`src/rtl/ram_arb_pkg.sv`:
```
// Shared constants and types for the two-port RAM arbiter.
package ram_arb_pkg;

  localparam logic PORT_CPU    = 1'b0;
  localparam logic PORT_LOADER = 1'b1;

  localparam int unsigned DEFAULT_ADDR_WIDTH = 9;
  localparam int unsigned DEFAULT_DATA_WIDTH = 8;

  // Travels alongside a read so its data is handed only to the issuing port.
  typedef struct packed {
    logic valid;
    logic owner;
  } read_tag_t;

endpackage

```
`src/rtl/rr_arbiter2.sv`:
```
// Two-way request picker: round-robin on contention, or port 0 always wins
// when FIXED_PRIORITY is set. Purely combinational.
module rr_arbiter2 #(
  parameter bit FIXED_PRIORITY = 1'b0
) (
  input  logic [1:0] i_req,
  input  logic       i_lastGrant,
  output logic [1:0] o_grant
);

  always_comb begin
    o_grant = 2'b00;
    unique case (i_req)
      2'b01: o_grant = 2'b01;
      2'b10: o_grant = 2'b10;
      // On a tie the port that did not win last time goes next.
      2'b11: begin
        if (FIXED_PRIORITY) o_grant = 2'b01;
        else                o_grant = i_lastGrant ? 2'b01 : 2'b10;
      end
      default: o_grant = 2'b00;
    endcase
  end

endmodule

```
`src/rtl/ram_arbiter.sv`:
```
// Shares a single-port RAM between the CPU bus (port 0) and the loader
// (port 1); RAM controls are registered and reads are tagged by owner.
module ram_arbiter
  import ram_arb_pkg::*;
#(
  parameter int unsigned ADDR_WIDTH     = DEFAULT_ADDR_WIDTH,
  parameter int unsigned DATA_WIDTH     = DEFAULT_DATA_WIDTH,
  parameter bit          FIXED_PRIORITY = 1'b0
) (
  input  logic                  raw_clk,
  input  logic                  reset_n,

  input  logic                  p0_req,
  input  logic                  p0_we,
  input  logic [ADDR_WIDTH-1:0] p0_address,
  input  logic [DATA_WIDTH-1:0] p0_wdata,
  output logic                  p0_ack,
  output logic [DATA_WIDTH-1:0] p0_rdata,
  output logic                  p0_rvalid,

  input  logic                  p1_req,
  input  logic                  p1_we,
  input  logic [ADDR_WIDTH-1:0] p1_address,
  input  logic [DATA_WIDTH-1:0] p1_wdata,
  output logic                  p1_ack,
  output logic [DATA_WIDTH-1:0] p1_rdata,
  output logic                  p1_rvalid,

  output logic [ADDR_WIDTH-1:0] ram_address,
  output logic [DATA_WIDTH-1:0] ram_data_in,
  output logic                  ram_write_enable,
  input  logic [DATA_WIDTH-1:0] ram_data_out
);

  logic [1:0]            w_grant;
  logic                  w_any;
  logic                  w_sel;
  logic                  w_selWe;
  logic [ADDR_WIDTH-1:0] w_selAddr;
  logic [DATA_WIDTH-1:0] w_selWdata;

  logic                  r_lastGrant;
  logic [ADDR_WIDTH-1:0] r_ramAddress;
  logic [DATA_WIDTH-1:0] r_ramDataIn;
  logic                  r_ramWe;
  read_tag_t             r_tag1;
  read_tag_t             r_tag2;

  rr_arbiter2 #(
    .FIXED_PRIORITY(FIXED_PRIORITY)
  ) u_pick (
    .i_req      ({p1_req, p0_req}),
    .i_lastGrant(r_lastGrant),
    .o_grant    (w_grant)
  );

  always_comb begin
    w_any      = |w_grant;
    w_sel      = w_grant[1];
    w_selWe    = w_sel ? p1_we      : p0_we;
    w_selAddr  = w_sel ? p1_address : p0_address;
    w_selWdata = w_sel ? p1_wdata   : p0_wdata;
  end

  // Write enable drops on idle cycles so the RAM never repeats a write;
  // address and data simply hold.
  always_ff @(posedge raw_clk or negedge reset_n) begin
    if (!reset_n) begin
      r_lastGrant  <= PORT_LOADER;
      r_ramAddress <= '0;
      r_ramDataIn  <= '0;
      r_ramWe      <= 1'b0;
      r_tag1       <= '0;
      r_tag2       <= '0;
    end else begin
      if (w_any) begin
        r_lastGrant  <= w_sel;
        r_ramAddress <= w_selAddr;
        r_ramDataIn  <= w_selWdata;
        r_ramWe      <= w_selWe;
      end else begin
        r_ramWe      <= 1'b0;
      end
      r_tag1 <= '{valid: w_any && !w_selWe, owner: w_sel};
      r_tag2 <= r_tag1;
    end
  end

  assign p0_ack           = w_grant[0];
  assign p1_ack           = w_grant[1];
  assign ram_address      = r_ramAddress;
  assign ram_data_in      = r_ramDataIn;
  assign ram_write_enable = r_ramWe;
  assign p0_rdata         = ram_data_out;
  assign p1_rdata         = ram_data_out;
  assign p0_rvalid        = r_tag2.valid && (r_tag2.owner == PORT_CPU);
  assign p1_rvalid        = r_tag2.valid && (r_tag2.owner == PORT_LOADER);

endmodule
```
`config.mk`:
```
export PLATFORM = asap7
export DESIGN_NAME = ram_arbiter
export DESIGN_NICKNAME = d
export VERILOG_FILES = /design/src/rtl/ram_arb_pkg.sv /design/src/rtl/rr_arbiter2.sv /design/src/rtl/ram_arbiter.sv
export SDC_FILE = /design/constraint.sdc
export NUM_CORES = 1
export LEC_CHECK = 0
export ABC_AREA = 1
export BUFFER_PORTS_ARGS = -buffer_cell BUFx4_ASAP7_75t_R
export CORE_UTILIZATION = 44
export CORNER = BC
export CTS_CLUSTER_DIAMETER = 25
export DETAILED_ROUTE_END_ITERATION = 10
export PLACE_DENSITY = 0.79
export SETUP_SLACK_MARGIN = 5.0
export SLEW_MARGIN = 10
export SYNTH_ARGS = -nofsm -noshare
export SYNTH_HDL_FRONTEND = slang
export SYNTH_HIERARCHICAL = 1
export SYNTH_MINIMUM_KEEP_SIZE = 0
export SYNTH_SLANG_ARGS = --single-unit
```
`constraint.sdc`:
```
# times in ps, capacitances in fF
create_clock -name raw_clk -period 165 [get_ports raw_clk]
set_clock_uncertainty 20 [all_clocks]
set_input_delay 33 -clock raw_clk [delete_from_list [all_inputs] [get_ports raw_clk]]
set_output_delay 33 -clock raw_clk [all_outputs]
set_load 2 [all_outputs]
```
== Word level (Yosys, flattened, before mapping) ==
Cells that the tools add are included.

* Equal/unequal tests: 3
* Multiplexer cells: 6
* Bitwise gates (word level): 1
* Reductions and logical operators: 5

{| class="wikitable"
|+ Operators with widths
! cell !! count
|-
| two-way mux 9 bit || 1
|-
| two-way mux 8 bit || 1
|-
| case mux 2 bit (3 select lines) || 1
|-
| equality test 2 bit, second input constant || 2
|-
| logical AND 1 bit || 3
|-
| equality test 2 x 1 -> 1 bit, second input constant || 1
|-
| two-way mux 1 bit || 2
|-
| two-way mux 2 bit || 1
|-
| OR reduction 2 bit || 1
|-
| logical NOT 1 bit || 1
|-
| inverter 1 bit || 1
|}

* Register bits after elaboration: 23
* Input bits: 48
* Output and inout bits: 38
* Logic and storage cells: 23

== Depth between registers and ports, before layout ==
Gate-level depths: netlist of the first run.

* Depth after elaboration: 5
* Mapped depth: 9
* Gate-level depth less buffers: 7

== By module ==
Netlist of the first run, hierarchy kept.

{| class="wikitable"
|+ By module, submodules not included
! module !! instances !! cells an instance !! area each (sq um) !! sequential area each (sq um)
|-
| ram_arbiter || 1 || 182 || 23.109 || 8.719
|-
| rr_arbiter2 || 1 || 5 || 0.408 || 0.000
|}

== Least setup slack after synthesis of the first run ==
No wires, ideal clock.

* Path type: reg2reg
* Start: register r_lastGrant
* End: register r_ramAddress[3] (netlist: ram_address[3])
* Library setup time: 14.9 ps
* Arrival time: 142.6 ps
* Data required time: 130.1 ps
* Path slack: -12.5 ps
* Stages on the path, launching flop included: 10
* Buffers on the path: 2
* Period minus slack after synthesis: 177.5 ps
* Path through: DFFASRHQNx1 -> INVx1 -> INVx2 -> AOI21x1 -> BUFx6f -> BUFx6f -> NAND2x1 -> OAI21x1 -> INVx2 -> NAND2x2

* Longest elaborated chain between the ends: 3
* Elaborated cells between the ends (all ways): 4
* Classes of those cells: 3 x mux; 1 x reduce/logical

{| class="wikitable"
|+ Ends and longest elaborated chain
! element !! line !! source
|-
| from (decl) || ram_arbiter.sv:42 || <nowiki>logic r_lastGrant;</nowiki>
|-
| from (signal assigned) || ram_arbiter.sv:77 || <nowiki>r_lastGrant <= w_sel;</nowiki>
|-
| two-way mux 2 bit || rr_arbiter2.sv:19 || <nowiki>else o_grant = i_lastGrant ? 2'b01 : 2'b10;</nowiki>
|-
| case mux 2 bit (3 select lines) || rr_arbiter2.sv:13 || <nowiki>unique case (i_req)</nowiki>
|-
| via p0_ack || ram_arbiter.sv:17 || <nowiki>output logic p0_ack,</nowiki>
|-
| OR reduction 2 bit || ram_arbiter.sv:58 || <nowiki>w_any = |w_grant;</nowiki>
|-
| to (signal assigned) || ram_arbiter.sv:78 || <nowiki>r_ramAddress <= w_selAddr;</nowiki>
|-
| to (decl) || ram_arbiter.sv:43 || <nowiki>logic [ADDR_WIDTH-1:0] r_ramAddress;</nowiki>
|}

The timed path passes the listed nets, and every way through them passes these cells.
A chain may end at the register's enable or synchronous reset.

== Final worst setup path of the first run ==
* Start: register r_lastGrant
* End: output port p1_ack

* Longest elaborated chain between the ends: 2

{| class="wikitable"
|+ Ends and longest elaborated chain
! element !! line !! source
|-
| two-way mux 2 bit || rr_arbiter2.sv:19 ||
|-
| case mux 2 bit (3 select lines) || rr_arbiter2.sv:13 ||
|-
| to (decl) || ram_arbiter.sv:25 || <nowiki>output logic p1_ack,</nowiki>
|}

No other way between the ends.

==> results of run 1 <==
## worst reg2reg max path: cells and delay by family, from the launching register on
kind	cells	stage delay [ps]
buf+inv	3	54
compound gates	1	11
flops	1	46
simple gates	3	37
## routing by layer
metal  routed length, µm  up-vias
M1                     -      732
M2                   140      849
M3                   225       72
M4                    25       68
M5                    54        6
M6                     0        0
M7                     0        -
## path summary, 6_finish.rpt
check,startpoint,end,slack [ps]
min in group asynchronous,reset_n,ram_data_in[3]$_DFFE_PN0P_,13
max in group asynchronous,reset_n,r_lastGrant$_DFFE_PN1P_,75
setup reg to reg,r_lastGrant$_DFFE_PN1P_,ram_data_in[2]$_DFFE_PN0P_,-16
hold / removal,p1_address[6],ram_address[6]$_DFFE_PN0P_,0.9
setup / recovery,r_lastGrant$_DFFE_PN1P_,p1_ack,-19
hold reg to reg,r_tag1[0]$_DFF_PN0_,r_tag2[0]$_DFF_PN0_,10
## cells by family after synthesis
group / count (synthesis)
simple gates: 75
buf+inv: 67
flops: 23
compound gates: 21
other cells: 1
## final cells by class
| cell class | count | area, µm² |
|---|---|---|
| Inverter | 43 | 2.158 |
| Fill cell | 254 | 14.14 |
| Tie cell | 23 | 1.006 |
| Timing Repair Buffer | 119 | 12.35 |
| Multi-Input combinational cell | 96 | 10.61 |
| Sequential cell | 23 | 8.719 |
| Tap cell | 52 | 1.516 |
| Clock buffer | 4 | 0.2916 |
## synth_stat cells
cell / instances
BUFx12f: 2
BUFx3: 1
AOI21x1: 3
OR2x2: 1
AO21x1: 1
NOR2x2: 1
BUFx6f: 4
INVx2: 13
INVx1: 30
NAND2x2: 20
NAND2x1: 50
DFFASRHQNx1: 23
NOR2x1: 3
TIEHIx1: 1
BUFx2: 16
OAI21x1: 17
BUFx4f: 1
## through the flow
step                      setup TNS [ps]  utilization, %  hold slack [ps]  total power [mW]
final                             -264.4           72.16           0.8680            0.6947
after global routing              -406.9           72.16         -0.04179            0.7206
after CTS                         -257.8           69.66          0.09281            0.6695
after detailed placement          -123.5           62.08            11.78            0.5112
after global placement            -107.6           62.08            10.99            0.5087
after floorplan                   -121.8               -           -12.79            0.4137
## sequential cells by signal, summed over array words and instances (netlist names)
signal,cells
r_lastGrant,1
r_tag1,2
r_tag2,2
ram_data_in,8
ram_write_enable,1
ram_address,9
## power groups by stage
stage	Sequential, mW	Combinational (mW)	Clock [mW]
5_1_grt	0.219	0.398	0.104
4_1_cts	0.217	0.354	0.0983
3_5_place_dp	0.221	0.290	0
3_3_place_gp	0.221	0.288	0
6_report	0.218	0.382	0.0952
2_1_floorplan	0.220	0.193	0
## timing repair
action,4_1_cts,5_1_grt
endpoints found under the setup margin,41,41
setup buffers,21,10
hold buffers,10,3
endpoints found under the hold margin,31,3
pin swaps,13,1
gates resized for setup,40,7
==> results.ini, run 1 <==
[hold_path]
holdPathStages = 5
holdCritPathClass = primary input to flop

[routing]
avgViaCountPerCell = 4.797
detailedRoute.firstIterationViolations = 23
via_count = 1727
routed_wire_length_per_instance_um = 1.239
wirelength_um = 446
postRouteAntennaNets = 0
detail_route.drc_violations = 0
drtPass1Iterations = 2

[yosys]
synth_cells = 187
postSynthRegisterBits = 23
mappedNetlistArea_um2 = 23.52
yosysTopAreaCell = DFFASRHQNx1
ranking_of_synthesized_cells_by_area = DFFASRHQNx1 (37%), NAND2x1 (19%), NAND2x2 (12%)
yosys.area_share.simple_pct = 33.11
synth.avg_cell_area_um2 = 0.1258
synth_comb_area_leader = simple AND/OR/NAND/NOR gates
synth_cell_type_count = 17
sequential_fraction_of_the_synthesis_area_pct = 37.07
netlist.area_leader.share_pct = 37.07
yosysWarnings = 33
synth_compound_area_share_pct = 10.29
post_synth_xor_area_fraction_pct = 0
yosys.area_share.adder_pct = 0

[placement]
post-place-ws_ps = -9.738
buffer_ports.inserted = 61
detailed_place_hpwl_um = 340.1
gp_congestion = 0.4987
dp_cell_count = 313
placed_cell_area_um2 = 31.54

[sta]
maxSlewHeadroom_pct = 76.49
achievable_frequency_ghz = 5.441
post-route-period-util_pct = 111.4
period_minus_slack_ps = 183.8
report.final.hold_viol_count = 0
report.final.slew_viol_count = 0
grt_setup_unrepaired = yes
tightest_slew_ps = 75.22
final_ws_setup_ps = -18.78
setup_viol = 23

[power_and_ir_drop]
power.leakage_nw = 21.45
p_switching_mw = 0.2502
power_density_nw_per_um2 = 18950
power.clock.fraction_pct = 13.7
p_int_mw = 0.4444
combinationalPowerShare_pct = 55.0
max-vdd-ir-drop_mv = 4.485
switching_share_pct = 36.02
power.sequential.fraction_pct = 31.3

[setup_path]
worstPathCellList = INVx2, AOI21x1, BUFx6f, BUFx6f
critPathLaunchType = flop
signal_arrival_time_at_the_worst_endpoint_ps = 131
crit_path_buf_inv_count = 3
critPathMaxStageDelay_ps = 46
critical_path_peak_fanout = 3
timing.critical_path.required_ps = 112
timing.critical_path.to_type = output pin
worst_path_max_delay_cell = DFFASRHQNx1
critical-path-top-cell-by-count = BUFx6f
critPathTopFamily = flip-flops
critical_path_class = flop to output pin
reg2regPathDepth = 7
path_depth = 4

[global_route]
global_route.peak_usage_layer = M3
global_route_total_usage_across_every_layer_pct = 6.727
number_of_global_route_vias_before_repair = 1789
grt.overflow.total = 0
grt.m3_usage_pct = 13.75
m4_track_utilization_from_global_routing_pct = 2.110
grt_pass1_wl_um = 746
maximum_number_of_pins_on_one_net_before_global_route_repair = 24
groute.layer.m2.usage_pct = 11.96

[clocking]
htree_levels = 1
cts_tree = built
clock_pin_slew_worst_setup_and_hold_paths_ps = 28
clk_path_buf_depth = 2
numCtsBuffers = 3
clk_latency_ps = 35
cts.root.buffer_cell = BUFx2
cts.sink_count = 23

[final_layout]
layout_common_cells = NAND2x1 (43), BUFx4 (40), BUFx3 (34), NAND2x2 (27), INVx1 (24)
drive_gt1_share_pct = 55.52
mostFrequentLayoutCell = NAND2x1
fin_area_um2 = 36.65
antenna-diode-count = 0
finish.cell_count_without_fillers = 360
final_net_count = 357
area_delta_synth_final_pct = 55.86

[floorplanning]
die-width_um = 9.310
fp-row-count = 26
initial_utilization_pct = 46.30
floorplan.die_area_um2 = 86.68
core_region_area_um2 = 50.80
die_y_um = 9.310
io_pins = 86

[outcome]
failing_checks = setup timing
run_status = complete, but fails checks

[run]
drv_cap = 0

Power figures use the tool's default switching activity.
==> run 2: changes to the inputs <==
CORE_UTILIZATION = 45   (was 44)
CTS_BUF_LIST = BUFx8_ASAP7_75t_R   (was unset)
PLACE_DENSITY = 0.8   (was 0.79)
==> run 2 against run 1 <==
  * Sequential power barely moved
  * Global-route usage fell by 0.40 points
  * Sequential share of layout area rose by 1.2 points
  * Critical endpoint is now ram_address[4]$_DFFE_PN0P_
  * Largest power group unchanged
  * Critical path depth rose by 4
  * Maximum frequency fell by 1.1%
  * Sequential cell count did not move
  * Final cell count fell by 7.5%
  * The run still ends with setup timing unresolved
  * Clock-buffer cell count fell by 1
  * Non-clock buffer count fell by 27
  * Via count fell by 3.8%
  * Setup slack got worse by 2.0 ps
  * Critical path type is now flop to flop
==> results.ini, run 2 (synthesis gave the netlist of run 1 again) <==
[floorplanning]
io_pins = 86  ; unchanged
fp-row-count = 26  ; unchanged
initial_utilization_pct = 46.65  ; +0.35 points
die_y_um = 9.229  ; -0.87%
core_region_area_um2 = 50.42  ; -0.75%
die-width_um = 9.229  ; -0.87%
floorplan.die_area_um2 = 85.17  ; -1.7%

[sta]
maxSlewHeadroom_pct = 77.17  ; +0.67 points
final_ws_setup_ps = -20.78  ; -2.007 ps
post-route-period-util_pct = 112.6  ; +1.2 points
achievable_frequency_ghz = 5.383  ; -1.1%
setup_viol = 23  ; unchanged
period_minus_slack_ps = 185.8  ; +2.007 ps
grt_setup_unrepaired = yes
tightest_slew_ps = 73.06  ; -2.156 ps
report.final.hold_viol_count = 0  ; unchanged
report.final.slew_viol_count = 0  ; unchanged

[hold_path]
holdCritPathClass = primary input to flop

[setup_path]
signal_arrival_time_at_the_worst_endpoint_ps = 188  ; +57 ps
critical_path.reg2reg.startpoint = r_lastGrant$_DFFE_PN1P_
critical_path_class = flop to flop
reg2regPathDepth = 8  ; +1
crit_start = r_lastGrant$_DFFE_PN1P_
crit_path_buf_inv_count = 4  ; +1
critical-path-top-cell-by-count = BUFx6f
timing.critical_path.required_ps = 167  ; +55 ps
timing.critical_path.to_type = flop
worst_path_max_delay_cell = DFFASRHQNx1
critPathLaunchType = flop
r2r_end = ram_address[4]$_DFFE_PN0P_
path_depth = 8  ; +4
worstPathCellList = INVx2, BUFx3, AOI21x1, BUFx6f, NOR2x2, BUFx6f, NAND2x1, NAND2x2
endpoint = ram_address[4]$_DFFE_PN0P_
ff2ff_setup_slack_ps = -21  ; -5 ps
critPathTopFamily = buffers and inverters
critPathMaxStageDelay_ps = 43  ; -3 ps
critical_path_peak_fanout = 10  ; +7

[power_and_ir_drop]
power.leakage_nw = 20.37  ; -5.0%
power_density_nw_per_um2 = 20450  ; +7.9%
max-vdd-ir-drop_mv = 5.780  ; +29%

[final_layout]
multi_input_gate_area_in_the_final_layout_um2 = 10.79  ; +1.6%
num-fill-cells = 258  ; +1.6%
area_delta_synth_final_pct = 48.17
antenna-diode-count = 0  ; unchanged
drive_gt1_share_pct = 53.02  ; -2.5 points
mostFrequentLayoutCell = BUFx4
layout_common_cells = BUFx4 (47), NAND2x1 (40), NAND2x2 (30), DFFASRHQNx1 (23), TIEHIx1 (23)
area.sequential_um2 = 8.719  ; unchanged
final_util_pct = 69.12  ; -3.0 points
final_net_count = 330  ; -7.6%
number_of_flip_flops_under_the_largest_register_name = 9  ; unchanged
finish.cell_count_without_fillers = 333  ; -7.5%

[clocking]
numCtsBuffers = 3  ; unchanged
cts.sink_count = 23  ; unchanged
clk_path_buf_depth = 2  ; unchanged
cts_tree = built
htree_levels = 1  ; unchanged
cts.root.buffer_cell = BUFx8
clk_latency_ps = 34  ; about the same
clock_pin_slew_worst_setup_and_hold_paths_ps = 13  ; -15 ps

[global_route]
grt.overflow.total = 0  ; unchanged
grt_pass1_wl_um = 696  ; -6.7%
global_route_total_usage_across_every_layer_pct = 6.328  ; -0.40 points
number_of_global_route_vias_before_repair = 1674  ; -6.4%
maximum_number_of_pins_on_one_net_before_global_route_repair = 23  ; -4.2%

[routing]
detail_route.drc_violations = 0  ; unchanged
routed_wire_length_per_instance_um = 1.318  ; +6.4%
postRouteAntennaNets = 0  ; unchanged
detailedRoute.firstIterationViolations = 27  ; +17%
drtPass1Iterations = 2  ; unchanged
via_count = 1661  ; -3.8%
avgViaCountPerCell = 4.988  ; +4.0%
wirelength_um = 439  ; -1.6%

[placement]
detailed_place_hpwl_um = 322.5  ; -5.2%
dp_cell_count = 305  ; -2.6%
buffer_ports.inserted = 61  ; unchanged
gp_congestion = 0.5003  ; +0.32%

[outcome]
failing_checks = setup timing
run_status = complete, but fails checks

[run]
drv_cap = 0  ; unchanged

-- run 2: cell types whose count changed in the layout (fill, tap and decap cells not counted), sizes merged --
cell  change
BUF      -28
INV       +1
-- run 2: layout make-up --
| type | count | share of cell area [%] |
|---|---|---|
| clock buffers | 3 | 1.506 |
| clock inverters | 1 | 0.1255 |
| inverters | 43 | 6.318 |
| multi-input cells | 96 | 30.96 |
| flip-flops and latches | 23 | 25.02 |
| well taps | 52 | 4.351 |
| tie cells | 23 | 2.887 |
| repair buffers | 92 | 28.83 |
-- run 2: how the worst min path moves through the flow --
stage	start	endpoint	slack, ps	cells past startpoint
final	p1_address[4]	ram_address[4]$_DFFE_PN0P_	3	5
after CTS	p0_we	r_tag1[1]$_DFF_PN0_	2	3
after global placement	r_tag1[0]$_DFF_PN0_	r_tag2[0]$_DFF_PN0_	11	1
after floorplan	reset_n	r_lastGrant$_DFFE_PN1P_	-13	0
after global routing	p0_we	r_tag1[1]$_DFF_PN0_	3	3
after detailed placement	r_tag1[0]$_DFF_PN0_	r_tag2[0]$_DFF_PN0_	11	1
-- run 2: worst min-delay path, cell delays in order --
cell and delay, ps:
BUFx4 16, NAND2x2 6, OAI21x1 5, INVx2 5, NAND2x2 4
-- run 2: report_power, final --
| part | switching [mW] | internal, mW |
|---|---|---|
| Sequential | 0.0128 | 0.207 |
| Combinational | 0.171 | 0.172 |
| Clock | 0.0651 | 0.0841 |
-- run 2: repair_timing --
action,in CTS,in global routing
endpoints found under the hold margin,23,0
resized for setup,33,10
setup buffers,5,12
gates cloned,2,1
pin swaps,6,6
endpoints found under the setup margin,24,36
hold buffers,4,0
-- run 2: metal layers --
layer	global-route usage, %	wire length (µm)	up-vias
M6	0	0	0
M4	1.854	35	78
M5	5.365	54	0
M7	0	0	-
M2	11.25	129	821
M3	12.70	219	84
M1	-	-	678
-- run 2: per-stage QoR --
step	TNS, ps	hold slack [ps]	worst slack (ps)	total power, mW	cell area (µm²)
6_report	-400.5	3.057	-20.78	0.7126	34.85
5_1_grt	-476.9	3.163	-24.36	0.7351	34.85
4_1_cts	-324.5	2.188	-17.77	0.6851	33.46
3_5_place_dp	-185.4	11.06	-11.98	0.4994	30.78
3_3_place_gp	-153.1	10.90	-9.369	0.4979	30.78
2_1_floorplan	-121.8	-12.79	-8.912	0.4137	24.61
==> run 3: changes to the inputs <==
CTS_CLUSTER_SIZE = 40   (was unset)
MAX_ROUTING_LAYER = M5   (was unset)
==> run 3 against run 2 <==
  * The flow still finishes with violations (setup timing)
  * Die area did not move
  * Sequential power barely moved
  * Combinational power fell by 2%
  * Setup slack improved by 1.9 ps
  * Routed wire length rose by 0.23%
  * Clock power barely moved
  * Highest routed layer unchanged
==> results.ini, run 3 (synthesis gave the netlist of run 1 again) <==
[setup_path]
signal_arrival_time_at_the_worst_endpoint_ps = 185  ; -3 ps
critical_path_class = flop to flop
critical_path_peak_fanout = 10  ; unchanged
critPathLaunchType = flop
timing.critical_path.required_ps = 166  ; about the same
timing.critical_path.to_type = flop

[routing]
detail_route.wirelength.m2_um = 134  ; +3.9%
detailedRoute.firstIterationViolations = 24  ; -11%
wl_m4_um = 31  ; -11%
postRouteAntennaNets = 0  ; unchanged
detail_route.drc_violations = 0  ; unchanged
via_count = 1692  ; +1.9%
routed_length_on_m3_um = 223  ; +1.8%
routed_wire_length_per_instance_um = 1.313  ; -0.37%
avgViaCountPerCell = 5.051  ; +1.3%
wirelength_um = 440  ; +0.23%
drtPass1Iterations = 2  ; unchanged

[placement]
post-place-ws_ps = -11.97  ; +0.008300 ps
buffer_ports.inserted = 61  ; unchanged
detailed_place_hpwl_um = 326.5  ; +1.2%
gp_congestion = 0.5108  ; +2.1%
placed_cell_area_um2 = 30.78  ; unchanged

[sta]
period_minus_slack_ps = 183.9  ; -1.875 ps
worst_hold_slack_ps = 1.669  ; -1.388 ps
post-route-period-util_pct = 111.5  ; -1.1 points
report.final.hold_viol_count = 0  ; unchanged
achievable_frequency_ghz = 5.437  ; +1.0%
maxSlewHeadroom_pct = 76.57  ; -0.60 points
tightest_slew_ps = 74.98  ; +1.921 ps
grt_setup_unrepaired = yes
final_ws_setup_ps = -18.91  ; +1.875 ps
setup_viol = 23  ; unchanged
report.final.slew_viol_count = 0  ; unchanged

[floorplanning]
die_y_um = 9.229  ; unchanged
initial_utilization_pct = 46.65  ; unchanged
die-width_um = 9.229  ; unchanged
floorplan.die_area_um2 = 85.17  ; unchanged
core_region_area_um2 = 50.42  ; unchanged
fp-row-count = 26  ; unchanged
io_pins = 86  ; unchanged

[run]
drv_cap = 0  ; unchanged

[final_layout]
layout_common_cells = BUFx4 (53), NAND2x1 (47), INVx1 (30)
num-fill-cells = 261  ; +1.2%
number_of_flip_flops_under_the_largest_register_name = 9  ; unchanged
final_net_count = 332  ; +0.61%
area_delta_synth_final_pct = 46.06
mostFrequentLayoutCell = BUFx4
drive_gt1_share_pct = 48.06  ; -5.0 points
antenna-diode-count = 0  ; unchanged
fin_area_um2 = 34.35  ; -1.4%

[global_route]
global_route_total_usage_across_every_layer_pct = 8.587  ; +2.3 points
grt_pass1_wl_um = 731  ; +5.0%
number_of_global_route_vias_before_repair = 1734  ; +3.6%
grt.overflow.total = 0  ; unchanged
maximum_number_of_pins_on_one_net_before_global_route_repair = 23  ; unchanged

[clocking]
clock_pin_slew_worst_setup_and_hold_paths_ps = 13  ; about the same
htree_levels = 1  ; unchanged
cts.sink_count = 23  ; unchanged
clk_latency_ps = 35  ; about the same
cts_tree = built
numCtsBuffers = 3  ; unchanged
cts.root.buffer_cell = BUFx8
clk_path_buf_depth = 2  ; unchanged

[power_and_ir_drop]
power_density_nw_per_um2 = 20490  ; +0.20%
power.leakage_nw = 19.72  ; -3.2%
max-vdd-ir-drop_mv = 4.911  ; -15%
total_power_mw = 0.7039  ; -1.2%

[hold_path]
holdCritPathClass = primary input to flop

[outcome]
failing_checks = setup timing
run_status = complete, but fails checks

run 3: power breakdown:
group	total (mW)	internal, mW	leakage [nW]	switching, mW
logic	0.335	0.172	16.6	0.162
clock network	0.152	0.0842	0.473	0.0673
registers	0.218	0.207	2.65	0.0102
total	0.704	0.464	19.7	0.240
run 3: path summary, 6_finish.rpt:
check	startpoint	to	slack [ps]	cells after the start
max in group asynchronous	reset_n	ram_data_in[3]$_DFFE_PN0P_	68	5
setup / recovery	r_lastGrant$_DFFE_PN1P_	ram_address[7]$_DFFE_PN0P_	-19	8
min in group asynchronous	reset_n	r_lastGrant$_DFFE_PN1P_	8	4
hold reg to reg	r_tag1[1]$_DFF_PN0_	r_tag2[1]$_DFF_PN0_	11	1
hold / removal	p0_we	r_tag1[1]$_DFF_PN0_	2	3
setup reg to reg	r_lastGrant$_DFFE_PN1P_	ram_address[7]$_DFFE_PN0P_	-19	8
run 3: through the flow:
stage,std cells,util [%],TNS (ps)
4_1_cts,322,65.53,-320.2
6_report,335,68.13,-355.4
2_1_floorplan,209,-,-121.8
3_3_place_gp,305,61.05,-154.8
5_1_grt,335,68.13,-487.7
3_5_place_dp,305,61.05,-187.1
run 3: layer usage:
layer	part of all wire (%)	track usage (%)	up-vias
M1	-	-	682
M2	30	12.37	840
M3	51	13.36	90
M4	7.0	1.522	80
M5	11	5.166	0
M6	0	-	0
M7	0	-	-
run 3: critical path: stages, from the launching register on:
cell and delay (ps):
DFFASRHQNx1 42, INVx2 9, BUFx3 14, AOI21x1 11
BUFx6f 20, NOR2x2 11, BUFx6f 18, NAND2x1 11
NAND2x2 10
run 3: what timing repair did:
item | CTS | global route
setup buffers | 7 | 13
gates cloned | 2 | 0
pin swaps | 2 | 1
hold buffers | 4 | 0
setup endpoints to repair | 26 | 40
hold endpoints to repair | 23 | 0
resized for setup | 13 | 6
run 3: cell type report:
class / instances / area, µm² / area share (%)
tie: 23 / 1.006 / 2.929
multi-input combinational: 96 / 10.38 / 30.22
inverter: 43 / 2.085 / 6.070
sequential: 23 / 8.719 / 25.38
tap: 52 / 1.516 / 4.414
timing repair buffer: 94 / 10.07 / 29.33
clock buffer: 3 / 0.5249 / 1.528
clock inverter: 1 / 0.04374 / 0.1273
